File: src/rtl/seq_det_pkg.sv
// Shared constants and helpers for the parametrised serial pattern detector.
package seq_det_pkg;

    localparam int unsigned MAX_PAT_W = 64;
    localparam logic [MAX_PAT_W-1:0] RST_PATTERN = '1;
    localparam int unsigned RST_LEN = 3;

    function automatic int unsigned len_width(input int unsigned pat_w);
        return $clog2(pat_w + 1);
    endfunction

    function automatic int unsigned clamp_len(input int unsigned len, input int unsigned max_len);
        return (len > max_len) ? max_len : len;
    endfunction

endpackage

File: src/rtl/seq_detector_n_sat_counter.sv
// Saturating up-counter with synchronous clear taking priority over increment.
module sat_counter #(
    parameter int unsigned WIDTH = 16
) (
    input  logic             clk,
    input  logic             rst,
    input  logic             clr,
    input  logic             inc,
    output logic [WIDTH-1:0] cnt
);

    always_ff @(posedge clk or negedge rst) begin
        if (!rst) begin
            cnt <= '0;
        end else if (clr) begin
            cnt <= '0;
        end else if (inc && (cnt != '1)) begin
            cnt <= cnt + WIDTH'(1);
        end
    end

endmodule

File: src/rtl/seq_detector_n.sv
// Serial pattern detector with runtime-programmable pattern/length, registered
// match pulse, saturating match count and optional overlapping detection.
module seq_detector_n
    import seq_det_pkg::*;
#(
    parameter int unsigned PAT_W   = 8,
    parameter int unsigned CNT_W   = 16,
    parameter int unsigned OVERLAP = 1,
    parameter int unsigned LEN_W   = len_width(PAT_W)
) (
    input  logic             clk,
    input  logic             rst,
    input  logic             in_valid,
    input  logic             in_bit,
    input  logic             cfg_load,
    input  logic [PAT_W-1:0] cfg_pattern,
    input  logic [LEN_W-1:0] cfg_len,
    input  logic             cnt_clr,
    output logic             match,
    output logic [CNT_W-1:0] match_cnt,
    output logic [LEN_W-1:0] fill
);

    localparam logic [LEN_W-1:0] RST_LEN_V = LEN_W'(clamp_len(RST_LEN, PAT_W));

    logic [PAT_W-1:0] pattern_q;
    logic [LEN_W-1:0] len_q;
    // Only PAT_W-1 bits are stored: the oldest bit of a full window is never
    // compared after the next shift, so the shifted window is rebuilt from these.
    logic [PAT_W-2:0] history_q;
    logic [LEN_W-1:0] fill_q;
    logic             match_q;

    logic [PAT_W-1:0] history_next;
    logic [PAT_W-1:0] mask;
    logic [LEN_W-1:0] fill_next;
    logic [LEN_W-1:0] len_clamped;
    logic             hit;
    logic             cnt_inc;

    always_comb begin
        history_next = {history_q, in_bit};
        mask         = '0;
        for (int unsigned i = 0; i < PAT_W; i++) begin
            mask[i] = (i < 32'(len_q));
        end
        fill_next   = (fill_q >= len_q) ? len_q : fill_q + LEN_W'(1);
        hit         = (len_q != '0) && (fill_next >= len_q)
                      && (((history_next ^ pattern_q) & mask) == '0);
        len_clamped = LEN_W'(clamp_len(32'(cfg_len), PAT_W));
        cnt_inc     = in_valid && !cfg_load && hit;
    end

    always_ff @(posedge clk or negedge rst) begin
        if (!rst) begin
            pattern_q <= RST_PATTERN[PAT_W-1:0];
            len_q     <= RST_LEN_V;
            history_q <= '0;
            fill_q    <= '0;
            match_q   <= 1'b0;
        end else if (cfg_load) begin
            pattern_q <= cfg_pattern;
            len_q     <= len_clamped;
            history_q <= '0;
            fill_q    <= '0;
            match_q   <= 1'b0;
        end else if (in_valid) begin
            history_q <= history_next[PAT_W-2:0];
            match_q   <= hit;
            fill_q    <= (hit && (OVERLAP == 0)) ? '0 : fill_next;
        end else begin
            match_q   <= 1'b0;
        end
    end

    sat_counter #(
        .WIDTH(CNT_W)
    ) u_cnt (
        .clk (clk),
        .rst (rst),
        .clr (cnt_clr),
        .inc (cnt_inc),
        .cnt (match_cnt)
    );

    assign match = match_q;
    assign fill  = fill_q;

endmodule

File: config.mk
export PLATFORM = ihp-sg13g2
export DESIGN_NAME = seq_detector_n
export DESIGN_NICKNAME = d
export VERILOG_FILES = /design/src/rtl/seq_det_pkg.sv /design/src/rtl/seq_detector_n_sat_counter.sv /design/src/rtl/seq_detector_n.sv
export SDC_FILE = /design/constraint.sdc
export NUM_CORES = 1
export LEC_CHECK = 0
export ABC_AREA = 1
export BUFFER_PORTS_ARGS = -buffer_cell sg13g2_buf_2
export CORE_ASPECT_RATIO = 0.7
export CORE_UTILIZATION = 56
export CTS_CLUSTER_SIZE = 4
export DETAILED_ROUTE_END_ITERATION = 12
export PLACE_DENSITY_LB_ADDON = 0.12
export SLEW_MARGIN = 20
export SYNTH_ARGS = -nofsm -noshare
export SYNTH_HDL_FRONTEND = slang
export SYNTH_HIERARCHICAL = 1
export SYNTH_SLANG_ARGS = --single-unit
export TNS_END_PERCENT = 5
File: constraint.sdc
create_clock -name clk -period 1.7 [get_ports clk]
set_input_delay 0.255 -clock clk [delete_from_list [all_inputs] [get_ports clk]]
set_output_delay 0.255 -clock clk [all_outputs]
set_load 0.02 [all_outputs]
# [Word level (Yosys, flattened, before mapping)]
# Cells that the tools add are included.
[word_totals] regBits=40 latch_bits=0 ramBits=0 romBits=0 in_bits=18 out_inout_bits=21 elab_cells=42 mem_count=0
[op_classes] n_addsub=2 multipliers=0 n_div=0 order_cmp=11 n_eq_ne=1 shifts=0 muxes=10 bitwise=2 reduce_logical=10
[op_table] cell="$mux W16" count=2
[op_table] cell="$add A16 B1 Y16 const B" count=1
[op_table] cell="$lt A3 B4 Y1 const A" count=4
[op_table] cell="$mux W4" count=4
[op_table] cell="$ne A16 B16 Y1 const B" count=1
[op_table] cell="$mux W7" count=2
[op_table] cell="$and A8 B8 Y8" count=1
[op_table] cell="$ge A4 B4 Y1" count=2
[op_table] cell="$logic_not A8 Y1" count=1
[op_table] cell="$lt A1 B4 Y1 const A" count=2
[op_table] cell="$lt A2 B4 Y1 const A" count=2
[op_table] cell="$xor A8 B8 Y8" count=1
[op_table] cell="$logic_and A1 B1 Y1" count=5
[op_table] cell="$add A4 B1 Y4 const B" count=1
[op_table] cell="$gt A4 B4 Y1 const B" count=1
[op_table] cell="$reduce_bool A2 Y1" count=2
[op_table] cell="$reduce_bool A4 Y1" count=1
[op_table] cell="$mux W1" count=2
[op_table] cell="$logic_not A1 Y1" count=1

# [Depth between registers and ports, before layout]
# Gate-level depths: netlist of the first run.
[logic_depth] depth_word=9 ltp_mapped=14 mapped_depth_nobuf=13

# [By module]
# The synthesis of the first run kept the hierarchy.
[modules_own_cells] mod="seq_detector_n" n_inst=1 cells_per_inst=154 area_each_um2=2269.7 seq_area_each_um2=1175.7
[modules_own_cells] mod="sat_counter" n_inst=1 cells_per_inst=129 area_each_um2=1692.8 seq_area_each_um2=783.8

# [Worst setup path before layout of the first run]
# Ideal clock, no wire load.
[synth_path] path_type="reg-to-reg" startpoint="register u_cnt.cnt[0]" endpoint="register u_cnt.cnt[14]" setup_time_ns=0.119 t_arrival_ns=1.544 t_required_ns=1.581 path_slack_ns=0.037 stages_incl_launch_ff=13 path_buffers=1 synth_period_minus_slack_ns=1.663 path_cell_list="dfrbpq_1 -> nand2_2 -> nor3_2 -> nand4_1 -> nor3_2 -> nand4_1 -> nor3_2 -> nand3_1 -> nand2_2 -> nand2_2 -> buf_4 -> nand2_1 -> nand2_1"
[synth_between] elab_chain_len=3 word_cells_on_any_way=6 cone_classes="add/sub: 1; eq/ne: 1; mux: 2; reduce/logical: 2"
[synth_rtl] item="from (decl)" line="seq_detector_n_sat_counter.sv:9" rtl="output logic [WIDTH-1:0] cnt"
[synth_rtl] item="from (signal assigned)" line="seq_detector_n_sat_counter.sv:18" rtl="cnt <= cnt + WIDTH'(1);"
[synth_rtl] item="$add A16 B1 Y16 / $ne A16 B16 Y1 (equally long branches)" line="seq_detector_n_sat_counter.sv:18, seq_detector_n_sat_counter.sv:17"
[synth_rtl] item="$mux W16 / $logic_and A1 B1 Y1 (equally long branches)" line="seq_detector_n_sat_counter.sv:17" rtl="end else if (inc && (cnt != '1)) begin"
[synth_rtl] item="$mux W16 / $reduce_bool A2 Y1 (equally long branches)"
# Parallel ways exist; a longest one is shown, timed or not. The select of a mux whose other input is x is not followed.
# A chain may end at the register's enable or synchronous reset.

# [Final worst setup path of the first run]
[layout_path] startpoint="register u_cnt.cnt[1]" endpoint="register u_cnt.cnt[12]"
# The elaborated chain is that of the path after synthesis.

==> impl_metrics.tcl, run 1 <==
set metrics [dict create \
    drt-initial-drc-count 103 \
    r2r_start "u_cnt/cnt[1]" \
    worstPathArrival_ns 1.76 \
    synthesis.nets 301 \
    cts_root_buffer "buf_4" \
    ios 39 \
    coreArea_um2 6790 \
    die_h_um 105 \
    synth_comb_area_leader "simple AND/OR/NAND/NOR gates" \
    first_pass_iters 4 \
    synth_ff_type "dfrbpq_1" \
    synth_top_cell_area_share_pct 49.5 \
    cp-start-kind "flip-flop" \
    clkTransAtPathRegs_ns 0.05 \
    area_growth_pct 16.1 \
    synthMuxAreaShare_pct 0 \
    place.gp.congestion 0.469 \
    place_hpwl_mm 5.58 \
    final_antenna_net_count 0 \
    max_freq_mhz 605 \
    io_buffers 38 \
    hold_violations 0 \
    antennaDiodeCount 0 \
    synth_seq_cells 40 \
    hold-path-endpoint "len_q[0]" \
    setup_viol 0 \
    hold_path_depth 2 \
    hp-start "cfg_len[0]" \
    setup_ws_ns 0.0482 \
    cts.sinks 40 \
    drv_fanout 0 \
    power_mw 1.92 \
    stdcell_count 350 \
    place_inst 337 \
    cp-end-kind "flip-flop" \
    cts_made_buffers 9 \
    status "completed" \
    drt-vias-per-instance 5.64 \
    yosysTopAreaCell "dfrbpq_1" \
    synth_area_leaders "dfrbpq_1, nand2_1, nor2_1, nand3_1, a21oi_1" \
    overflow 0 \
    first_global_vias 2032 \
    synthXorXnorAreaFrac_pct 3.66 \
    fin_skew_ns 0.00926 \
    dieArea_um2 14300 \
    antenna_found_initial 0 \
    tapCellCount 0 \
    r2r_slack_ns 0.05 \
    final-max-slew-violation-count 0 \
    min_period_ns 1.65 \
    post-route-period-util_pct 97.2 \
    yosysSeqAreaShare_pct 49.5 \
    wl_mm 7.23 \
    ys_warn_count 4 \
    via_count 1975 \
    reg2reg_depth 12 \
    htreeDepth 3 \
    reg2reg_to "u_cnt/cnt[12]" \
    final.fill_count 365 \
    cts_tree "done" \
    rsz0062_at_grt "yes" \
    synth-compound-area-share_pct 8.15 \
    die_w_um 136 \
    yosysUniqueCellTypes 24 \
    finalNetCount 370 \
    power_density_nw_per_um2 416 \
    worstSkewPairLatency_ns 0.24 \
    remaining_drc_errors 0 \
    grt_pass1_wl_mm 12.0 \
    start_util_pct 58.3 \
    fin_tns_setup_ns 0 \
    cts_buffer_depth 2 \
    fp-row-count 18 \
    synth.avg_cell_area_um2 14.0 \
    yosys.area_share.simple_pct 32.6 \
    netlist_instances 283 \
    grt_max_degree 9 \
    maxSlewHeadroom_pct 91.7 \
    cp.required_ns 1.81 \
    crit_type "flip-flop to flip-flop" \
    drv_cap 0 \
    synth_common_cells "nand2_1, nor2_1, dfrbpq_1" \
    ir_drop_v 0.00246 \
    hp-class "primary input to flip-flop" \
    synth.most_common_cell "nand2_1" \
    crit_fanout 6 \
    worst_slew_pin_slew_ns 0.207 \
    place_ws_ns 0.0263 \
    synth_area_um2 3960 \
    drive_gt1_share_pct 19.4 \
    track_usage_pct 7.57 \
    leakagePower_nw 154 \
    wl_per_cell_um 20.6 \
]
-- placed cells by master (no fill, tap or decap) --
cell      netlist  final
xnor2_1         7      7
dfrbpq_2        0      4
nor2b_1         2      2
nor2_2          2      2
nand4_1         3      3
nor2b_2         1      1
dfrbpq_1       40     36
inv_1          30     30
nor2_1         45     45
nand2_1        62     62
xor2_1          3      3
nor3_1         14     14
buf_1           4     22
nand3_1        21     21
buf_4           1     11
nand2b_1        1      1
nor4_1          1      1
inv_2           1      1
nor3_2          3      3
a21oi_1        18     18
buf_2           2     41
nand2_2         4      4
a22oi_1         3      3
inv_4           1      1
o21ai_1        14     14
-- metrics by stage --
stage               util (%)  area (um^2)  hold slack (ns)
finish                  67.7         4600            0.148
global route            67.7         4600            0.126
CTS                     67.0         4550            0.139
detailed placement      65.1         4420            0.295
global placement        65.1         4420            0.290
floorplan                  -         3960            0.276
-- worst max-delay path by stage --
| stage | startpoint | end | slack [ns] | cells past startpoint |
|---|---|---|---|---|
| 2_1_floorplan | u_cnt/cnt[0] | u_cnt/cnt[14] | 0.04 | 12 |
| 3_3_place_gp | u_cnt/cnt[0] | u_cnt/cnt[2] | 0.14 | 11 |
| 3_5_place_dp | u_cnt/cnt[0] | u_cnt/cnt[3] | 0.03 | 12 |
| 4_1_cts | u_cnt/cnt[0] | u_cnt/cnt[4] | 0.01 | 12 |
| 5_1_grt | u_cnt/cnt[1] | u_cnt/cnt[4] | -0.03 | 12 |
| 6_report | u_cnt/cnt[1] | u_cnt/cnt[12] | 0.05 | 12 |
-- worst max-delay path, cell delays in order, from the launching register on --
cell and delay, ns:
dfrbpq_2 0.21, nand2_2 0.07, nor3_2 0.09, nand4_1 0.17, nor3_2 0.16, nand4_1 0.16, nor3_2 0.15, nand3_1 0.15
nand2_2 0.09, nand2_2 0.07, buf_4 0.09, nand2_1 0.04, nand2_1 0.06
-- registers in the layout (all words and copies together), names as in the netlist --
name       flops
u_cnt/cnt     16
match          1
pattern_q      8
history_q      7
fill           4
len_q          4
-- timing repair --
action,4_1_cts,5_1_grt
hold buffers,0,0
setup endpoints to repair,0,15
setup buffers,0,4
gates resized for setup,0,6
-- per-layer routing --
metal	track usage (%)	up-vias	wire, um
Metal4	0	0	127
Metal5	0	-	0
Metal2	17.8	866	3710
Metal3	13.0	29	3390
Metal1	-	1080	-
-- where the power goes --
group          switching (mW)  internal [mW]
Sequential             0.0271           1.30
Clock                   0.212          0.194
Combinational           0.108         0.0702
-- final cells by class --
class / instances / area [um^2] / share of cell area, %
Inverter: 32 / 181 / 3.94
Timing Repair Buffer: 65 / 561 / 12.2
Sequential cell: 40 / 1970 / 42.8
Multi-Input combinational cell: 204 / 1760 / 38.3
Clock buffer: 9 / 131 / 2.84
-- kinds of logic after synthesis --
logic type      after synthesis
simple gates                159
flops                        40
buf+inv                      39
compound gates               35
xor+xnor                     10
Power figures use the tool's default switching activity.
==> inputs of run 2 (changes only) <==
PLACE_DENSITY = 0.82   (was default)
PLACE_DENSITY_LB_ADDON = default   (was 0.12)
==> run 2 against run 1 <==
Compared with the run above: final area increased by 2.4%; clock power decreased by 3%; die area unchanged; hold slack improved by 0.0074 ns; largest cell class unchanged; largest power group unchanged.
==> impl_metrics.tcl, run 2 (same netlist as run 1, synthesis figures left out) <==
set metrics [dict create \
    top_regs "u_cnt/cnt: 16 flops, pattern_q: 8 flops, history_q: 7 flops" \
    coreArea_um2 6790 \
    reg2reg_to "u_cnt/cnt[8]" \
    io_buffers 38 \
    metal3WireLength_mm 3.42 \
    fp-row-count 18 \
    setup_viol 0 \
    cts_root_buffer "buf_4" \
    place_ws_ns -0.0325 \
    whs_ns 0.155 \
    fin_skew_ns 0.00560 \
    final-max-slew-violation-count 0 \
    drv_cap 0 \
    power_mw 1.90 \
    antenna_found_initial 0 \
    overflow 0 \
    ir_drop_v 0.00493 \
    final_core_util_pct 69.3 \
    largest_reg_flops 16 \
    cts.sinks 40 \
    worst_slew_pin_slew_ns 0.243 \
    first_pass_iters 4 \
    finalNetCount 382 \
    drive_gt1_share_pct 18.8 \
    ctsHoldBuffers 0 \
    dieArea_um2 14300 \
    drv_fanout 0 \
    place_hpwl_mm 5.80 \
    die_w_um 136 \
    cp_common_cell "nor3_2" \
    antennaDiodeCount 0 \
    cp.required_ns 1.81 \
    cts_made_buffers 9 \
    cp_cell_sequence "nand2_2 > nor3_2 > nand4_1 > buf_1 > nor3_2 > nand4_1 > nor3_2 > nand3_1 > nand2_2 > buf_4 > nand3_1 > nand2_1" \
    hold_violations 0 \
    maxSlewHeadroom_pct 90.3 \
    crit_end "u_cnt/cnt[8]" \
    drt-vias-per-instance 5.63 \
    setup_ws_ns 0.00319 \
    worstPathArrival_ns 1.80 \
    drt-metal2-wl_mm 3.82 \
    htreeDepth 3 \
    grt_max_degree 9 \
    rsz0062_at_grt "yes" \
    post-route-period-util_pct 99.8 \
    grt_pass1_wl_mm 12.2 \
    top_register "u_cnt/cnt" \
    ios 39 \
    track_usage_pct 7.70 \
    clkTransAtPathRegs_ns 0.04 \
    crit_start "u_cnt/cnt[1]" \
    r2r_start "u_cnt/cnt[1]" \
    cp-start-kind "flip-flop" \
    status "completed" \
    slowest_delay_ns 0.21 \
    cp-end-kind "flip-flop" \
    final_antenna_net_count 0 \
    remaining_drc_errors 0 \
    leakagePower_nw 154 \
    wl_mm 7.61 \
    cts_buffer_depth 2 \
    final_cell_mix "nand2_1, nor2_1, dfrbpq_1, buf_2, buf_1" \
    die_h_um 105 \
    first_global_vias 2046 \
    area_growth_pct 18.9 \
    layout_commonest_cell "nand2_1" \
    crit_path_top_delay_cell "dfrbpq_2" \
    cts_tree "done" \
    min_period_ns 1.70 \
    drt-initial-drc-count 92 \
    start_util_pct 58.3 \
    max_freq_mhz 589 \
    worstSkewPairLatency_ns 0.23 \
    wl_metal4_um 292 \
    hp-class "primary input to flip-flop" \
    power_density_nw_per_um2 403 \
    wl_per_cell_um 21.0 \
    crit_type "flip-flop to flip-flop" \
    via_count 2038 \
    place.gp.congestion 0.464 \
    r2r_slack_ns 0.003 \
    tapCellCount 0 \
    reg2reg_depth 12 \
    crit_fanout 7 \
]
## run 2: changes by cell type in the layout (fill, tap and decap cells not counted)
cell / change
nor3_2: +2
nor2_2: +1
buf_1: +13
buf_4: +2
nor3_1: -2
dfrbpq_1: +2
buf_2: -3
dfrbpq_2: -2
nor2_1: -1
## run 2: repair_timing
item / CTS / global route
resized for setup: 1 / 8
setup endpoints to repair: 11 / 15
setup buffers: 11 / 7
pin swaps: 0 / 3
## run 2: worst min-delay path by stage
| stage | start | endpoint | slack, ns | cells after the start |
|---|---|---|---|---|
| finish | cfg_pattern[2] | pattern_q[2] | 0.16 | 2 |
| CTS | cfg_pattern[3] | pattern_q[3] | 0.15 | 2 |
| detailed placement | history_q[6] | history_q[6] | 0.30 | 2 |
| global placement | history_q[6] | history_q[6] | 0.29 | 2 |
| global route | cfg_pattern[6] | pattern_q[6] | 0.13 | 2 |
| floorplan | history_q[6] | history_q[6] | 0.28 | 2 |
## run 2: cell type report
class	instances	area, um^2
flip-flops and latches	40	1960
fillers	333	2080
multi-input cells	204	1780
repair buffers	77	657
clock buffers	9	131
inverters	32	181
## run 2: worst max-delay path, delay by kind of cell (launching register included)
kind,cells,cell delay (ns)
DFF,1,0.21
buffers and inverters,2,0.24
and+or+nand+nor,10,1.14
## run 2: per-stage QoR
| stage | std cells | TNS [ns] | area (um^2) |
|---|---|---|---|
| 2_1_floorplan | 283 | 0 | 3960 |
| 3_3_place_gp | 335 | 0 | 4410 |
| 3_5_place_dp | 335 | -0.222 | 4410 |
| 4_1_cts | 355 | -0.00106 | 4620 |
| 5_1_grt | 362 | -1.27 | 4710 |
| 6_report | 362 | 0 | 4710 |
## run 2: where the power goes
part	internal [mW]	switching (mW)
logic	0.0692	0.107
registers	1.30	0.0275
clock network	0.194	0.198
## run 2: layer usage
| layer | global-route usage (%) | vias up | share of wire [%] |
|---|---|---|---|
| Metal5 | 0 | - | 1.1 |
| Metal4 | 0 | 6 | 3.8 |
| Metal3 | 13.1 | 66 | 45 |
| Metal2 | 18.2 | 862 | 50 |
| Metal1 | - | 1104 | - |
==> inputs of run 3 (changes only) <==
clock period = 1.6 ns   (was 1.7 ns; I/O delays follow)
==> run 3 against run 2 <==
Compared with the run above: the flow now finishes with violations (negative setup slack); first-iteration DRC count grew 22%; clock power increased by 25%; global-route usage decreased by 0.080 points; final area is 1.1% lower; final cell count decreased by 1.7%; routed wire length fell by 0.99%; sequential power increased by 6%; total power is 10% higher; critical path type unchanged; hold slack worse by 0.012 ns; combinational power is 7% higher; maximum frequency increased by 4.7%; die area stayed put.
==> impl_metrics.tcl, run 3 (same netlist as run 1, synthesis figures left out) <==
set metrics [dict create \
    status "finished with violations" \
    violations "negative setup slack" \
    fin_skew_ns 0.00463 \
    dieArea_um2 14300 \
    worstSkewPairLatency_ns 0.23 \
    antenna_found_initial 0 \
    ios 39 \
    top_regs "u_cnt/cnt: 16 flops, pattern_q: 8 flops, history_q: 7 flops" \
    coreArea_um2 6790 \
    track_usage_pct 7.62 \
    layout_commonest_cell "nand2_1" \
    crit_fanout 8 \
    area_growth_pct 17.5 \
    clkTransAtPathRegs_ns 0.05 \
    cts_tree "done" \
    drt-vias-per-instance 5.74 \
    final_core_util_pct 68.6 \
    cts_root_buffer "buf_4" \
    finalNetCount 369 \
    cp.required_ns 1.71 \
    final_cell_mix "nand2_1, nor2_1, buf_2" \
    power_density_nw_per_um2 449 \
    drive_gt1_share_pct 19.1 \
    cts_made_buffers 9 \
    wl_mm 7.54 \
    start_util_pct 58.3 \
    worst_slew_pin_slew_ns 0.246 \
    cts.sinks 40 \
    hp-class "primary input to flip-flop" \
    rsz0062_at_grt "yes" \
    hold_violations 0 \
    htreeDepth 3 \
    die_w_um 136 \
    final_antenna_net_count 0 \
    setup_viol 5 \
    max_freq_mhz 617 \
    remaining_drc_errors 0 \
    wl_metal4_um 189 \
    cts_buffer_depth 2 \
    worstPathArrival_ns 1.73 \
    overflow 0 \
    metal3WireLength_mm 3.50 \
    drt-metal2-wl_mm 3.85 \
    cp-start-kind "flip-flop" \
    top_register "u_cnt/cnt" \
    antennaDiodeCount 0 \
    drv_fanout 0 \
    setup_ws_ns -0.0205 \
    drt-initial-drc-count 112 \
    leakagePower_nw 155 \
    wl_per_cell_um 21.2 \
    grt_pass1_wl_mm 12.3 \
    via_count 2043 \
    ctsHoldBuffers 0 \
    final.fill_count 346 \
    maxSlewHeadroom_pct 90.2 \
    ir_drop_v 0.00675 \
    place_hpwl_mm 5.84 \
    first_pass_iters 4 \
    place.gp.congestion 0.466 \
    largest_reg_flops 16 \
    crit_type "flip-flop to flip-flop" \
    final-max-slew-violation-count 0 \
    first_global_vias 2063 \
    grt_max_degree 9 \
    whs_ns 0.143 \
    fp-row-count 18 \
    io_buffers 38 \
    drv_cap 0 \
    die_h_um 105 \
    post-route-period-util_pct 101 \
    cp-end-kind "flip-flop" \
    min_period_ns 1.62 \
    tapCellCount 0 \
]
-- run 3: cell types whose count changed in the layout (fill, tap and decap cells not counted) --
cell / before / now
buf_2: 38 / 41
nor3_2: 5 / 4
nor4_2: 0 / 1
nor4_1: 1 / 0
nor3_1: 12 / 13
nor2_2: 3 / 2
nor2_1: 44 / 45
buf_4: 13 / 11
buf_1: 35 / 28
-- run 3: layout make-up --
cell class	instances	area, um^2	share of cell area (%)
multi-input combinational	204	1780	38.2
timing repair buffer	64	553	11.9
inverter	32	181	3.90
clock buffer	16	181	3.90
sequential	40	1960	42.2
-- run 3: what timing repair did --
action | in CTS | in global routing
pin swaps | 0 | 2
setup buffers | 1 | 2
resized for setup | 1 | 7
endpoints found under the setup margin | 11 | 16
-- run 3: worst paths after layout --
| check | startpoint | end | slack (ns) | depth (start not counted) |
|---|---|---|---|---|
| max in group asynchronous | rst | history_q[3] | 0.91 | 3 |
| worst max register to register | u_cnt/cnt[0] | u_cnt/cnt[9] | -0.02 | 12 |
| worst min register to register | history_q[6] | history_q[6] | 0.31 | 2 |
| min in group asynchronous | rst | u_cnt/cnt[8] | 0.26 | 1 |
| worst max-delay path | u_cnt/cnt[0] | u_cnt/cnt[9] | -0.02 | 12 |
| worst min-delay path | cfg_pattern[1] | pattern_q[1] | 0.14 | 2 |
-- run 3: layer usage --
metal   vias to the layer above  track usage (%)  part of all wire [%]
Metal3                       45             12.9                    46
Metal2                      914             18.1                    51
Metal1                     1084                -                     -
Metal5                        -                0                     0
Metal4                        0                0                   2.5
-- run 3: worst max-delay path, cell delays in order (launching register included) --
cell,delay (ns)
dfrbpq_2,0.22
nand2_2,0.08
nor3_2,0.09
nand4_1,0.17
nor3_2,0.15
nand4_1,0.16
nor3_2,0.13
nand3_1,0.12
nand2_2,0.07
nand2_2,0.08
buf_4,0.12
nand2_1,0.04
nand2_1,0.06
-- run 3: power breakdown --
part	internal, mW	total [mW]	switching [mW]
registers	1.38	1.41	0.0300
clock network	0.255	0.489	0.234
logic	0.0735	0.189	0.115
total	1.71	2.09	0.379
-- run 3: stage by stage --
step | total power [mW] | worst slack (ns) | instance area (um^2) | instances | TNS (ns)
detailed placement | 1.62 | -0.0454 | 4420 | 337 | -0.132
finish | 2.09 | -0.0205 | 4660 | 356 | -0.0630
CTS | 2.10 | 0.0260 | 4610 | 354 | 0
floorplan | 1.54 | -0.0442 | 3960 | 283 | -0.464
global route | 2.17 | -0.142 | 4660 | 356 | -1.75
global placement | 1.61 | 0.107 | 4420 | 337 | 0
